==> src/rtl/ram_tp_arb.sv <==
// ram_tp_arb: round-robin arbiter sharing one two-port RAM (one write port, one read
// port) between N_REQ requesters. Write and read arbitration are independent. Read
// responses return to the issuing requester 1+RD_LAT cycles after the handshake.
// Optional build macro RAM_TP_ARB_RAW_STALL_EN: a read whose address matches the write
// handshaking in the same cycle is held off one cycle, so it observes the new data.
module ram_tp_arb #(
  parameter int unsigned N_REQ      = 4,
  parameter int unsigned ADDR_WIDTH = 6,
  parameter int unsigned DATA_WIDTH = 32,
  parameter int unsigned RD_LAT     = 1
) (
  input  logic                          clk_i,
  input  logic                          rst_n_i,
  input  logic [N_REQ-1:0]              wr_valid_i,
  output logic [N_REQ-1:0]              wr_ready_o,
  input  logic [N_REQ*ADDR_WIDTH-1:0]   wr_addr_i,
  input  logic [N_REQ*DATA_WIDTH-1:0]   wr_data_i,
  input  logic [N_REQ-1:0]              rd_valid_i,
  output logic [N_REQ-1:0]              rd_ready_o,
  input  logic [N_REQ*ADDR_WIDTH-1:0]   rd_addr_i,
  output logic [N_REQ-1:0]              rsp_valid_o,
  output logic [DATA_WIDTH-1:0]         rsp_data_o,
  output logic                          ram_wr_en_o,
  output logic [ADDR_WIDTH-1:0]         ram_wr_addr_o,
  output logic [DATA_WIDTH-1:0]         ram_wr_data_o,
  output logic                          ram_rd_en_o,
  output logic [ADDR_WIDTH-1:0]         ram_rd_addr_o,
  input  logic [DATA_WIDTH-1:0]         ram_rd_data_i
);

  localparam int unsigned PW = (N_REQ > 1) ? $clog2(N_REQ) : 1;
  // Response tag pipeline flattened: stage s occupies bits [s*N_REQ +: N_REQ].
  localparam int unsigned TW = (RD_LAT + 1) * N_REQ;

  logic [PW-1:0]         wr_ptr_q, rd_ptr_q;
  logic [PW-1:0]         wr_idx, rd_idx;
  logic                  wr_found, rd_found;
  logic                  wr_hs, rd_hs, raw_hit;
  logic [ADDR_WIDTH-1:0] wr_addr_sel, rd_addr_sel;
  logic [DATA_WIDTH-1:0] wr_data_sel;
  logic [N_REQ-1:0]      rd_tag;
  logic [TW-1:0]         tag_q;
  logic [DATA_WIDTH-1:0] rsp_hold_q;

  // First requester with valid set, searching upward from ptr with wrap; {found, idx}.
  function automatic logic [PW:0] rr_pick(input logic [N_REQ-1:0] req,
                                          input logic [PW-1:0] ptr);
    logic          found;
    logic [PW-1:0] idx;
    int unsigned   k;
    found = 1'b0;
    idx   = '0;
    for (int unsigned i = 0; i < N_REQ; i++) begin
      k = (32'(ptr) + i) % N_REQ;
      if (!found && req[k[PW-1:0]]) begin
        found = 1'b1;
        idx   = k[PW-1:0];
      end
    end
    return {found, idx};
  endfunction

  // Next pointer value: one past the granted requester, wrapping to 0.
  function automatic logic [PW-1:0] ptr_next(input logic [PW-1:0] g);
    return (32'(g) == N_REQ - 1) ? '0 : g + PW'(1);
  endfunction

  // Combinational arbitration for both ports.
  always_comb begin
    {wr_found, wr_idx} = rr_pick(wr_valid_i, wr_ptr_q);
    {rd_found, rd_idx} = rr_pick(rd_valid_i, rd_ptr_q);
  end

  assign wr_addr_sel = wr_addr_i[32'(wr_idx) * ADDR_WIDTH +: ADDR_WIDTH];
  assign wr_data_sel = wr_data_i[32'(wr_idx) * DATA_WIDTH +: DATA_WIDTH];
  assign rd_addr_sel = rd_addr_i[32'(rd_idx) * ADDR_WIDTH +: ADDR_WIDTH];
  assign wr_hs       = wr_found;

`ifdef RAM_TP_ARB_RAW_STALL_EN
  assign raw_hit = wr_hs && rd_found && (rd_addr_sel == wr_addr_sel);
`else
  assign raw_hit = 1'b0;
`endif

  assign rd_hs      = rd_found && !raw_hit;
  assign wr_ready_o = wr_hs ? (N_REQ'(1) << wr_idx) : '0;
  assign rd_tag     = rd_hs ? (N_REQ'(1) << rd_idx) : '0;
  assign rd_ready_o = rd_tag;

  // Round-robin pointers advance past the winner only on a handshake.
  always_ff @(posedge clk_i or negedge rst_n_i) begin
    if (!rst_n_i) begin
      wr_ptr_q <= '0;
      rd_ptr_q <= '0;
    end else begin
      if (wr_hs) wr_ptr_q <= ptr_next(wr_idx);
      if (rd_hs) rd_ptr_q <= ptr_next(rd_idx);
    end
  end

  // Issue stage: strobe the RAM for one cycle; addr/data hold between accesses.
  always_ff @(posedge clk_i or negedge rst_n_i) begin
    if (!rst_n_i) begin
      ram_wr_en_o   <= 1'b0;
      ram_wr_addr_o <= '0;
      ram_wr_data_o <= '0;
      ram_rd_en_o   <= 1'b0;
      ram_rd_addr_o <= '0;
    end else begin
      ram_wr_en_o <= wr_hs;
      ram_rd_en_o <= rd_hs;
      if (wr_hs) begin
        ram_wr_addr_o <= wr_addr_sel;
        ram_wr_data_o <= wr_data_sel;
      end
      if (rd_hs) ram_rd_addr_o <= rd_addr_sel;
    end
  end

  // Tag shift pipeline: stage 0 lines up with ram_rd_en_o, last stage with RAM data.
  always_ff @(posedge clk_i or negedge rst_n_i) begin
    if (!rst_n_i) begin
      tag_q <= '0;
    end else begin
      tag_q <= TW'({tag_q, rd_tag});
    end
  end

  assign rsp_valid_o = tag_q[RD_LAT * N_REQ +: N_REQ];

  // Keep the last returned word so rsp_data_o is stable between responses.
  always_ff @(posedge clk_i or negedge rst_n_i) begin
    if (!rst_n_i) begin
      rsp_hold_q <= '0;
    end else if (|rsp_valid_o) begin
      rsp_hold_q <= ram_rd_data_i;
    end
  end

  assign rsp_data_o = (|rsp_valid_o) ? ram_rd_data_i : rsp_hold_q;

endmodule

==> config.mk <==
export PLATFORM = asap7
export DESIGN_NAME = ram_tp_arb
export DESIGN_NICKNAME = d
export VERILOG_FILES = /design/src/rtl/ram_tp_arb.sv
export SDC_FILE = /design/constraint.sdc
export NUM_CORES = 1
export LEC_CHECK = 0
export ABC_AREA = 0
export BUFFER_PORTS_ARGS = -buffer_cell BUFx2_ASAP7_75t_R
export CELL_PAD_IN_SITES_DETAIL_PLACEMENT = 1
export CELL_PAD_IN_SITES_GLOBAL_PLACEMENT = 1
export CORE_UTILIZATION = 33
export CORNER = TC
export CTS_BUF_LIST = BUFx8_ASAP7_75t_R
export DETAILED_ROUTE_END_ITERATION = 10
export GPL_TIMING_DRIVEN = 1
export PLACE_DENSITY = 0.88
export SLEW_MARGIN = 20
export SYNTH_ARGS = -nofsm -noshare
export SYNTH_HDL_FRONTEND = slang
export SYNTH_SLANG_ARGS = --single-unit
==> constraint.sdc <==
# times in ps, capacitances in fF
create_clock -name clk_i -period 280 [get_ports clk_i]
set_input_delay 14 -clock clk_i [delete_from_list [all_inputs] [get_ports clk_i]]
set_output_delay 14 -clock clk_i [all_outputs]
set_load 2 [all_outputs]
== Word level (Yosys, flattened, before mapping) ==
Cells that the tools add are included.
Widths: inputs -> output; s select.

* Shifts and indexed selects: 5
* Add/sub/neg operators: 8
* Equal/unequal tests: 2
* $mul: 2
* Muxes and demuxes: 37
* Reductions and logical operators: 13
* Div/mod/pow operators: 0
* Magnitude comparators: 8
* Bitwise operators: 0

{| class="wikitable"
|+ Operators by type and width
! operator !! count
|-
| $shiftx 128x8->32 || 1
|-
| $shiftx 24x6->6 || 2
|-
| $mux 32 || 1
|-
| $lt 2x3->1 const B || 8
|-
| $mux 2 || 10
|-
| $bmux 1 s2 || 8
|-
| $mux 1 || 16
|-
| $add 2x1->2 const B || 4
|-
| $add 2x2->2 const B || 4
|-
| $mul 2x2->4 const B || 2
|-
| $mux 4 || 2
|-
| $shl 1x2->4 const A || 2
|-
| $logic_and 1x1->1 || 6
|-
| $logic_not 1->1 || 6
|-
| $eq 2x2->1 const B || 2
|-
| $reduce_or 4->1 || 1
|}

* Bits in latches: 0
* Flip-flop bits (word level): 90
* Bits of input ports: 218
* Memories kept: 0
* Output and inout bits: 90
* Logic and storage cells: 84
* RAM bits: 0
* Bits in read-only memories: 0

== Depth between registers and ports, before layout ==
Gate-level depths: netlist of the first run.

* Depth in word-level cells: 14
* Mapped depth: 8
* Depth with buffers taken out: 5

== Worst setup path after synthesis of the first run ==
Ideal clock, no wire load.

* Path type: register to register
* Start point: reg wr_ptr_q[1]
* End point: reg ram_wr_addr_o[0]
* Slack: 8.2 ps
* Data required time: 260.4 ps
* Library setup time: 19.6 ps
* Path buffers: 2
* Cell stages (with the launch flop): 8
* Period minus slack after synthesis: 271.8 ps
* Data arrival time: 252.2 ps
* Cell sequence: DFFASRHQNx1 -> AND3x1 -> AO221x1 -> AO21x2 -> NAND2x1 -> BUFx6f -> BUFx6f -> OA211x2

* Word-level cells in the longest chain between the ends: 14
* Elaborated cells on any way between the ends: 27
* Those cells by class: add/sub: 3; mul: 1; shift: 1; mux: 16; reduce/logical: 6

{| class="wikitable"
|+ Ends and longest elaborated chain
! what !! RTL line !! RTL
|-
| start, declared || 35 || <nowiki>logic [PW-1:0] wr_ptr_q, rd_ptr_q;</nowiki>
|-
| start signal, assigned || 96 || <nowiki>if (wr_hs) wr_ptr_q <= ptr_next(wr_idx);</nowiki>
|-
| parallel branches: the longest is 14 deep, another holds $mul 2x2->4 || - ||
|-
| end signal, assigned || 113 || <nowiki>ram_wr_addr_o <= wr_addr_sel;</nowiki>
|-
| end, declared || 24 || <nowiki>output logic [ADDR_WIDTH-1:0] ram_wr_addr_o,</nowiki>
|}

Several ways; the timed one is not identified. The select of a mux whose other input is x is not followed.
A chain may end at the register's enable or synchronous reset.

== Final worst setup path of the first run ==
* Start point: reg rd_ptr_q[0]
* End point: out rd_ready_o[1]

* Word-level cells in the longest chain between the ends: 14
* Elaborated cells on any way between the ends: 27
* Those cells by class: add/sub: 3; shift: 1; mux: 17; reduce/logical: 6

{| class="wikitable"
|+ Ends and longest elaborated chain
! what !! RTL line !! RTL
|-
| start, declared || 35 ||
|-
| start signal, assigned || 97 || <nowiki>if (rd_hs) rd_ptr_q <= ptr_next(rd_idx);</nowiki>
|-
| parallel branches: the longest is 13 deep, another holds $add 2x1->2 || - ||
|-
| $mux 4 * || 87 || <nowiki>assign rd_tag = rd_hs ? (N_REQ'(1) << rd_idx) : '0;</nowiki>
|-
| end, declared || 19 || <nowiki>output logic [N_REQ-1:0] rd_ready_o,</nowiki>
|}

Every way passes the cells marked *. The select of a mux whose other input is x is not followed.

==> impl_results.md, run 1 <==
- Post-synthesis compound-gate area fraction: roughly 31%
- PortBufs: 307
- Synthesized netlist cell count: around 600
- RSZ-0062 raised after global routing: true
- Final Total Pwr: roughly 3.0 mW
- Largest family of logic cells by synthesized area: compound AO/OA/AOI/OAI gates
- Worst IR Drop VDD: roughly 7300 µV
- Final hold vios: 0
- Leak Pwr: about 96 nW
- Most used cell, CP: BUFx6f
- Setup Slack @ Placement: -0.0430 ps
- Min-delay worst type: in -> reg
- Initial DRC Count: 224
- Tcrit/Tclk final: 109%
- DR WL/cell: roughly 2.7 µm
- Global placement routability congestion: 0.576
- Ys async rst share: 100%
- Synth top area cells: DFFASRHQNx1, OA211x2, AO221x1
- Worst setup EP type: primary output
- Total Wirelength: roughly 3.2 mm
- M2 usage: ~23%
- Post-synthesis sequential area ratio: approximately 42%
- M4 usage: about 4.2%
- Clock period minus final worst setup slack: 306 ps
- Avg Inst Size Synth: roughly 0.14 µm²
- Worst-skew pair later-pin latency: 57 ps
- CP max FO: 3
- Inst Count DP: around 1,100
- Req. time, crit path: 266 ps
- Final setup vio count: just under 80
- Die extent in y: about 18 µm
- # diodes: 0
- CP delay by family, top: flip-flops
- Post-synth top area cell: DFFASRHQNx1
- WS Path Type: reg -> out
- Initial Util: roughly 34%
- Pwr per Cell Area: between 20,000 and 25,000 mW/mm²
- Area grow syn2layout: 56.0%
- Adder-cell share of the synthesized area: 0%
- Synth top area share: between 40 and 50%
- Final cell count without fillers: around 1,200
- Die area: between 300 and 400 µm²
- Clock buffer count from CTS: 9
- DRT Pass-1 Iters: 4
- Arrival time at the worst endpoint: a little under 300 ps
- Vias: around 8,300
- #FFs+latches synth: 90
- Post-synth top flop: DFFASRHQNx1
- Critical path buffer and inverter count: 3
- Slew @ Worst Pin: 156 ps
- H-tree depth: 3
- Slowest CP cell: DFFASRHQNx1
- GRT Resource Usage Total: 11.8%
- I/O pin total: 308
- Via density: between 6 and 7
- Simple-Gate Fraction of Synth Area: 16.7%
- Clock skew: 4.19 ps
- Fin nets: 1,301
- Count leader, synth: DFFASRHQNx1
- MaxCap Viol Count: 0
- Final Max Slew Viols: 0
- Crit path cell chain: BUFx3 -> AND3x1 -> AO221x1 -> AO21x2 -> BUFx6f -> AND3x4 -> BUFx6f
- Largest net degree at the start of global routing: 41
- Synthesized area: ~81 µm²
- Layout cell share with drive strength beyond 1: 58.5%
- GRT Max-Usage Layer: M3
- Die W: between 15 and 20 µm
- Vias in the first global route: around 8,000
- DRT antenna net count: 0
- Failing checks: setup timing
- # DRC: 0
- Fmax achieved: approximately 3300 MHz
- Outcome: finished with violations
- Synth cell count leaders: DFFASRHQNx1, OA211x2, AO21x1
- Rows: 57
- First-pass GRT wire length: between 4 and 5 mm
- CTS tree: built
- Worst rel slew slack: 51.3%
- Final worst slack: -26.2 ps
- Synth unique cells: 27
- Worst-path clk slew: around 22 ps
- M3 Resource Use GR: 24.1%
- CP max stage delay: approximately 66 ps
- Setup TNS: -947 ps
- Core area: between 200 and 250 µm²
- CTS Root Cell: BUFx8
- XOR/XNOR share of the synthesized area: 0%
- GRT overflow: 0
- Synth warnings: 1
- CTS max path bufs: 2
- Clock Sink Count: 90
- Post-DP HPWL: between 2 and 2.5 mm
- Startpoint Class: register
per-layer routing:
| layer | vias to the layer above | routed length [µm] |
|---|---|---|
| M1 | 2964 | - |
| M2 | 4416 | 1000 |
| M3 | 720 | 1550 |
| M4 | 248 | 360 |
| M5 | 0 | 301 |
| M6 | 0 | 0 |
| M7 | - | 0 |
placed cells by master (no fill, tap or decap), types with 4 or more instances in the layout:
cell type / instances
NOR2x1: 27
BUFx4f: 4
NOR2x2: 10
BUFx2: 341
BUFx8: 9
DFFASRHQNx1: 90
AND2x2: 52
BUFx6f: 32
OA211x2: 83
NAND2x1: 46
AO221x1: 44
AO21x1: 72
TIEHIx1: 90
BUFx12f: 16
AND3x1: 4
INVx1: 62
AO22x1: 6
BUFx3: 61
stage by stage:
stage	area [µm²]	util, %	hold slack, ps
2_1_floorplan	84.9	-	-7.16
3_3_place_gp	109	45.4	33.5
3_5_place_dp	109	45.4	35.7
4_1_cts	122	50.9	3.65
5_1_grt	126	52.6	3.03
6_report	126	52.6	5.95
what timing repair did:
action / 4_1_cts / 5_1_grt
endpoints found under the setup margin: 68 / 84
hold buffers: 60 / 0
pin swaps: 8 / 40
gates resized for setup: 86 / 47
setup buffers: 26 / 12
hold endpoints to repair: 63 / 0
cloned: 10 / 9
power breakdown:
group / switching (mW) / internal (mW)
logic: 0.889 / 1.04
registers: 0.126 / 0.666
clock network: 0.158 / 0.124
registers in the layout, summed over array words and instances (netlist names):
signal	flops
ram_wr_data_o	32
rsp_hold_q	32
tag_q	8
ram_rd_addr_o	6
ram_wr_addr_o	6
rd_ptr_q	2
wr_ptr_q	2
ram_rd_en_o	1
ram_wr_en_o	1
cell families after synthesis:
| group | count (synthesis) |
|---|---|
| other cells | 1 |
| buf+inv | 123 |
| flops | 90 |
| compound gates | 221 |
| simple gates | 152 |
path summary, 6_finish.rpt:
kind	start	to	slack, ps	depth (start not counted)
worst max-delay path	rd_ptr_q[0]$_DFFE_PN0P_	rd_ready_o[1]	-26	7
worst min-delay path	wr_addr_i[8]	ram_wr_addr_o[2]$_DFFE_PN0P_	6	3
worst max register to register	wr_ptr_q[1]$_DFFE_PN0P_	ram_wr_data_o[11]$_DFFE_PN0P_	-10	8
worst min register to register	tag_q[2]$_DFF_PN0_	tag_q[6]$_DFF_PN0_	47	1
max in group asynchronous	rst_n_i	ram_wr_addr_o[1]$_DFFE_PN0P_	203	4
min in group asynchronous	rst_n_i	rsp_hold_q[29]$_DFF_PN0_	10	4
worst min-delay path, cell delays in order:
cell	delay, ps
BUFx2	15
AO21x1	19
OA211x2	30
final cells by class:
class	count	area (µm²)
fillers	1732	114
multi-input cells	373	39.9
repair buffers	454	39.5
flip-flops and latches	90	34.1
tie cells	90	3.94
well taps	114	3.32
inverters	65	2.92
clock buffers	9	1.57
clock inverters	7	1.06
Power figures use the tool's default switching activity.
==> run 2: changes to the inputs <==
==> constraint.sdc (replaced) <==
# times in ps, capacitances in fF
create_clock -name clk_i -period 280 [get_ports clk_i]
set_input_delay 56 -clock clk_i [delete_from_list [all_inputs] [get_ports clk_i]]
set_output_delay 56 -clock clk_i [all_outputs]
set_load 2 [all_outputs]
==> impl_results.md, run 2 (synthesized netlist as in run 1, its figures left out) <==
- Vias: 7,804 (-6.5%)
- Clock period minus final worst setup slack: 340 ps (+33.6 ps)
- DRT antenna net count: 0 (unchanged)
- Startpoint Class: register
- Min-delay worst type: in -> async
- Largest net degree at the start of global routing: 39 (-4.9%)
- Via density: 6.97 (+0.42%)
- CTS Hold Buffers Added: 0 (-100%)
- DRT Pass-1 Iters: 4 (unchanged)
- Final worst slack: -59.7 ps (-33.6 ps)
- Fillers: 1,708 (-1.4%)
- Initial Util: 33.7% (unchanged)
- Global placement routability congestion: 0.576 (unchanged)
- CP Launch Point: tag_q[4]$_DFF_PN0_
- Arrival time at the worst endpoint: 284 ps (-8 ps)
- I/O pin total: 308 (unchanged)
- Die extent in y: 17.7 µm (unchanged)
- Total Wirelength: 2.83 mm (-12%)
- Reg2Reg Depth: 9 (+1)
- CTS max path bufs: 2 (unchanged)
- Pwr per Cell Area: 22,800 mW/mm² (-3.7%)
- PortBufs: 307 (unchanged)
- Outcome: finished with violations
- Initial DRC Count: 266 (+19%)
- CTS Root Cell: BUFx8
- Die area: 312 µm² (unchanged)
- Final cell count without fillers: 1,119 (-6.9%)
- Slew @ Worst Pin: 138 ps (-17.5 ps)
- Final setup vio count: 78 (unchanged)
- Worst setup EP type: primary output
- Clock skew: 4.64 ps (+0.452 ps)
- Final Total Pwr: 2.66 mW (-11%)
- Vias in the first global route: 7,572 (-5.3%)
- First-pass GRT wire length: 4.10 mm (-8.4%)
- Core area: 240 µm² (unchanged)
- Tcrit/Tclk final: 121% (+12 points)
- Most frequent cells in the layout: BUFx2, DFFASRHQNx1, TIEHIx1
- Post-DP HPWL: 2.19 mm (+3.9%)
- Final Max Slew Viols: 0 (unchanged)
- Failing checks: setup timing
- H-tree depth: 3 (unchanged)
- Worst-skew pair later-pin latency: 57 ps (about the same)
- Fin nets: 1,218 (-6.4%)
- Worst-path clk slew: 21 ps (about the same)
- CTS tree: built
- WS Path Type: reg -> out
- Clock Sink Count: 90 (unchanged)
- RSZ-0062 raised after global routing: true
- Leak Pwr: 84.4 nW (-12%)
- MaxCap Viol Count: 0 (unchanged)
- Worst IR Drop VDD: 7560 µV (+3.8%)
- Setup Slack @ Placement: 0.784 ps (+0.827 ps)
- GRT overflow: 0 (unchanged)
- Reg2reg start: wr_ptr_q[1]$_DFFE_PN0P_
- # diodes: 0 (unchanged)
- Req. time, crit path: 224 ps (-42 ps)
- Final Cell Area: 116 µm² (-7.8%)
- Layout cell share with drive strength beyond 1: 53.9% (-4.6 points)
- Die W: 17.7 µm (unchanged)
- Placed cell area: 111 µm² (+1.4%)
- CP max FO: 34 (+31)
- Final hold vios: 0 (unchanged)
- Most common cell after layout, fill and taps aside: BUFx2
- DR WL/cell: 2.53 µm (-5.5%)
- Biggest regs: ram_wr_data_o: 32 flops, rsp_hold_q: 32 flops, tag_q: 8 flops
- Fmax achieved: 2940 MHz (-9.9%)
- Worst rel slew slack: 56.7% (+5.5 points)
- Area grow syn2layout: 43.8%
- GRT Resource Usage Total: 10.6% (-1.1 points)
- Inst Count DP: 1,087 (+1.5%)
- Rows: 57 (unchanged)
- # DRC: 0 (unchanged)
- Clock buffer count from CTS: 9 (unchanged)
run 2: metrics by stage:
| stage | hold WS (ps) | TNS (ps) | utilization, % |
|---|---|---|---|
| after floorplan | 34.8 | 0 | - |
| after global placement | 47.0 | 0 | 46.1 |
| after detailed placement | 47.2 | 0 | 46.1 |
| after CTS | 11.0 | -2215 | 48.0 |
| after global routing | 10.8 | -4133 | 48.5 |
| final | 8.69 | -3497 | 48.5 |
run 2: worst paths after layout:
check / to / slack [ps]
max in group asynchronous: rsp_hold_q[0]$_DFF_PN0_ / 176
hold reg to reg: tag_q[7]$_DFF_PN0_ / 46
setup / recovery: rsp_data_o[16] / -60
setup reg to reg: ram_wr_data_o[25]$_DFFE_PN0P_ / -46
min in group clk_i: rsp_hold_q[19]$_DFF_PN0_ / 20
hold / removal: wr_ptr_q[1]$_DFFE_PN0P_ / 9
run 2: routing by layer:
metal	part of all wire (%)	GRT usage (%)	vias to the layer above	wire (µm)
M6	0	0	0	0
M2	31	21.1	4110	875
M3	47	21.3	638	1340
M7	0	0	-	0
M1	-	-	2798	-
M4	12	3.92	258	328
M5	10	5.98	0	287
run 2: timing repair:
| item | CTS | global route |
|---|---|---|
| setup buffers | 8 | 4 |
| setup endpoints to repair | 40 | 84 |
| resized for setup | 56 | 17 |
| pin swaps | 10 | 28 |
| gates cloned | 0 | 6 |
run 2: area by class of cell:
type	instances	area (µm²)	share of cell area, %
repair buffers	371	30.9	26.5
clock buffers	9	1.57	1.35
tie cells	90	3.94	3.38
well taps	114	3.32	2.85
inverters	65	2.92	2.50
multi-input cells	373	39.1	33.5
clock inverters	7	0.656	0.563
flip-flops and latches	90	34.1	29.3
run 2: critical path: stages, from the launching register on:
cell	delay, ps
DFFASRHQNx1	58
INVx1	13
OR4x1	48
BUFx10	36
NOR2x1	18
AO21x1	22
BUFx2	23
run 2: report_power, final:
part           total [mW]  internal [mW]  switching [mW]
sequential          0.788          0.666           0.122
clock               0.279          0.123           0.156
combinational        1.59          0.821           0.774
total                2.66           1.61            1.05
==> run 3: changes to the inputs <==
--- a/config.mk
+++ b/config.mk
@@ -19,3 +19,4 @@
 export SYNTH_ARGS = -nofsm -noshare
 export SYNTH_HDL_FRONTEND = slang
 export SYNTH_SLANG_ARGS = --single-unit
+export TNS_END_PERCENT = 50
==> constraint.sdc (replaced) <==
# times in ps, capacitances in fF
create_clock -name clk_i -period 280 [get_ports clk_i]
set_input_delay 28 -clock clk_i [delete_from_list [all_inputs] [get_ports clk_i]]
set_output_delay 28 -clock clk_i [all_outputs]
set_load 2 [all_outputs]
==> impl_results.md, run 3 (synthesized netlist as in run 1, its figures left out) <==
- Outcome: finished with violations
- Failing checks: hold timing, setup timing
- Slew @ Worst Pin: 126 ps (-12.1 ps)
- Pwr per Cell Area: 22,700 mW/mm² (-0.49%)
- Fmax achieved: 3200 MHz (+8.8%)
- Total Wirelength: 2.89 mm (+2.3%)
- CP max stage delay: 72 ps (+14 ps)
- PortBufs: 307 (unchanged)
- Via density: 6.84 (-2.0%)
- Slowest CP cell: DFFASRHQNx1
- Die W: 17.7 µm (unchanged)
- Die extent in y: 17.7 µm (unchanged)
- Clock period minus final worst setup slack: 312 ps (-27.5 ps)
- CTS max path bufs: 2 (unchanged)
- WS Path Type: reg -> out
- CP max FO: 4 (-88%)
- Clock Sink Count: 90 (unchanged)
- CTS tree: built
- Vias: 7,814 (+0.13%)
- Initial Util: 33.7% (unchanged)
- Req. time, crit path: 252 ps (+28 ps)
- Worst setup EP type: primary output
- First-pass GRT wire length: 4.23 mm (+3.2%)
- Clock buffer count from CTS: 9 (unchanged)
- H-tree depth: 3 (unchanged)
- Largest net degree at the start of global routing: 41 (+5.1%)
- DRT antenna net count: 0 (unchanged)
- Multi-input gate area in the final layout: 39.4 µm² (+0.90%)
- Core area: 240 µm² (unchanged)
- Leak Pwr: 86.0 nW (+1.9%)
- DR WL/cell: 2.53 µm (+0.12%)
- Post-DP HPWL: 2.11 mm (-3.5%)
- Most frequent cells in the layout: BUFx2, DFFASRHQNx1, TIEHIx1
- MaxCap Viol Count: 0 (unchanged)
- I/O pin total: 308 (unchanged)
- Vias in the first global route: 7,979 (+5.4%)
- Final setup vio count: 84 (+7.7%)
- GRT Resource Usage Total: 11.0% (+0.36 points)
- Min-delay worst type: in -> async
- Crit path cell chain: BUFx6f -> AO221x1 -> AO21x2 -> BUFx6f -> AND2x4 -> BUFx6f
- Biggest regs: ram_wr_data_o: 32 flops, rsp_hold_q: 32 flops, tag_q: 8 flops
- Final worst slack: -32.3 ps (+27.5 ps)
- Global placement routability congestion: 0.579 (+0.59%)
- Clock skew: 4.29 ps (-0.353 ps)
- Arrival time at the worst endpoint: 284 ps (about the same)
- # diodes: 0 (unchanged)
- Layout cell share with drive strength beyond 1: 55.3% (+1.4 points)
- DRT Pass-1 Iters: 4 (unchanged)
- R2R setup slack: -31 ps (+15 ps)
- Most common cell after layout, fill and taps aside: BUFx2
- Tcrit/Tclk final: 112% (-9.8 points)
- Startpoint Class: register
- Final Cell Area: 119 µm² (+2.2%)
- Setup Slack @ Placement: 3.61 ps (+2.83 ps)
- Worst-path clk slew: 21 ps (about the same)
- Fillers: 1,763 (+3.2%)
- RSZ-0062 raised after global routing: true
- Area grow syn2layout: 46.9%
- Fin nets: 1,242 (+2.0%)
- Final hold vios: 4 (+4)
- Worst-skew pair later-pin latency: 56 ps (about the same)
- CP delay by family, top: flip-flops
- CTS Root Cell: BUFx8
- Most used cell, CP: BUFx6f
- Register Area: 34.1 µm² (unchanged)
- Initial DRC Count: 250 (-6.0%)
- Rows: 57 (unchanged)
- Hold_ws: -2.13 ps (-10.8 ps)
- Final Max Slew Viols: 0 (unchanged)
- Worst IR Drop VDD: 6580 µV (-13%)
- # DRC: 0 (unchanged)
- Die area: 312 µm² (unchanged)
- Critical path buffer and inverter count: 3 (unchanged)
- Placed cell area: 110 µm² (-0.76%)
- GRT overflow: 0 (unchanged)
- Worst rel slew slack: 60.5% (+3.8 points)
==> run 3: path summary, 6_finish.rpt <==
path,from,endpoint,cells after the start
setup / recovery,wr_ptr_q[1]$_DFFE_PN0P_,wr_ready_o[1],6
max in group asynchronous,rst_n_i,tag_q[7]$_DFF_PN0_,3
min in group clk_i,rd_valid_i[0],ram_rd_en_o$_DFF_PN0_,3
setup reg to reg,wr_ptr_q[1]$_DFFE_PN0P_,ram_wr_data_o[17]$_DFFE_PN0P_,8
hold reg to reg,tag_q[1]$_DFF_PN0_,tag_q[5]$_DFF_PN0_,1
hold / removal,rst_n_i,ram_wr_data_o[6]$_DFFE_PN0P_,2
==> run 3: final cells by class <==
cell class | instances | area share (%)
Clock buffer | 10 | 1.47
Clock inverter | 6 | 0.833
Inverter | 65 | 2.46
Multi-Input combinational cell | 373 | 33.1
Sequential cell | 90 | 28.7
Tap cell | 114 | 2.79
Tie cell | 90 | 3.31
Timing Repair Buffer | 395 | 27.3
==> run 3: power by group <==
| group | leakage [nW] | switching (mW) | internal, mW |
|---|---|---|---|
| clock | 3.08 | 0.155 | 0.134 |
| sequential | 16.0 | 0.122 | 0.666 |
| combinational | 66.9 | 0.791 | 0.838 |
| total | 86.0 | 1.07 | 1.64 |
==> run 3: per-stage QoR <==
step	util [%]	power [mW]	TNS (ps)	instances
after floorplan	-	1.81	0	676
after global placement	45.7	2.23	0	1072
after detailed placement	45.7	2.25	0	1072
after CTS	49.1	2.67	-1427	1139
after global routing	49.5	2.79	-2648	1143
final	49.5	2.71	-1922	1143
==> run 3: worst register-to-register path, delay by kind of cell, from the launching register on <==
kind	cells	stage delay [ps]
AOI/OAI and AO/OA	4	137
buffers and inverters	4	95
DFF	1	72
==> run 3: metal layers <==
metal / vias up / track usage [%] / wire [µm]
M7: - / 0 / 0
M6: 0 / 0 / 0
M5: 0 / 6.29 / 294
M4: 252 / 4.14 / 338
M3: 605 / 22.7 / 1390
M2: 4111 / 20.8 / 873
M1: 2846 / - / -
==> run 3: repair_timing <==
action / 4_1_cts / 5_1_grt
endpoints found under the setup margin: 48 / 84
setup buffers: 16 / 2
cloned: 2 / 2
pin swaps: 13 / 11
endpoints found under the hold margin: 63 / 0
hold buffers: 33 / 0
gates resized for setup: 54 / 15
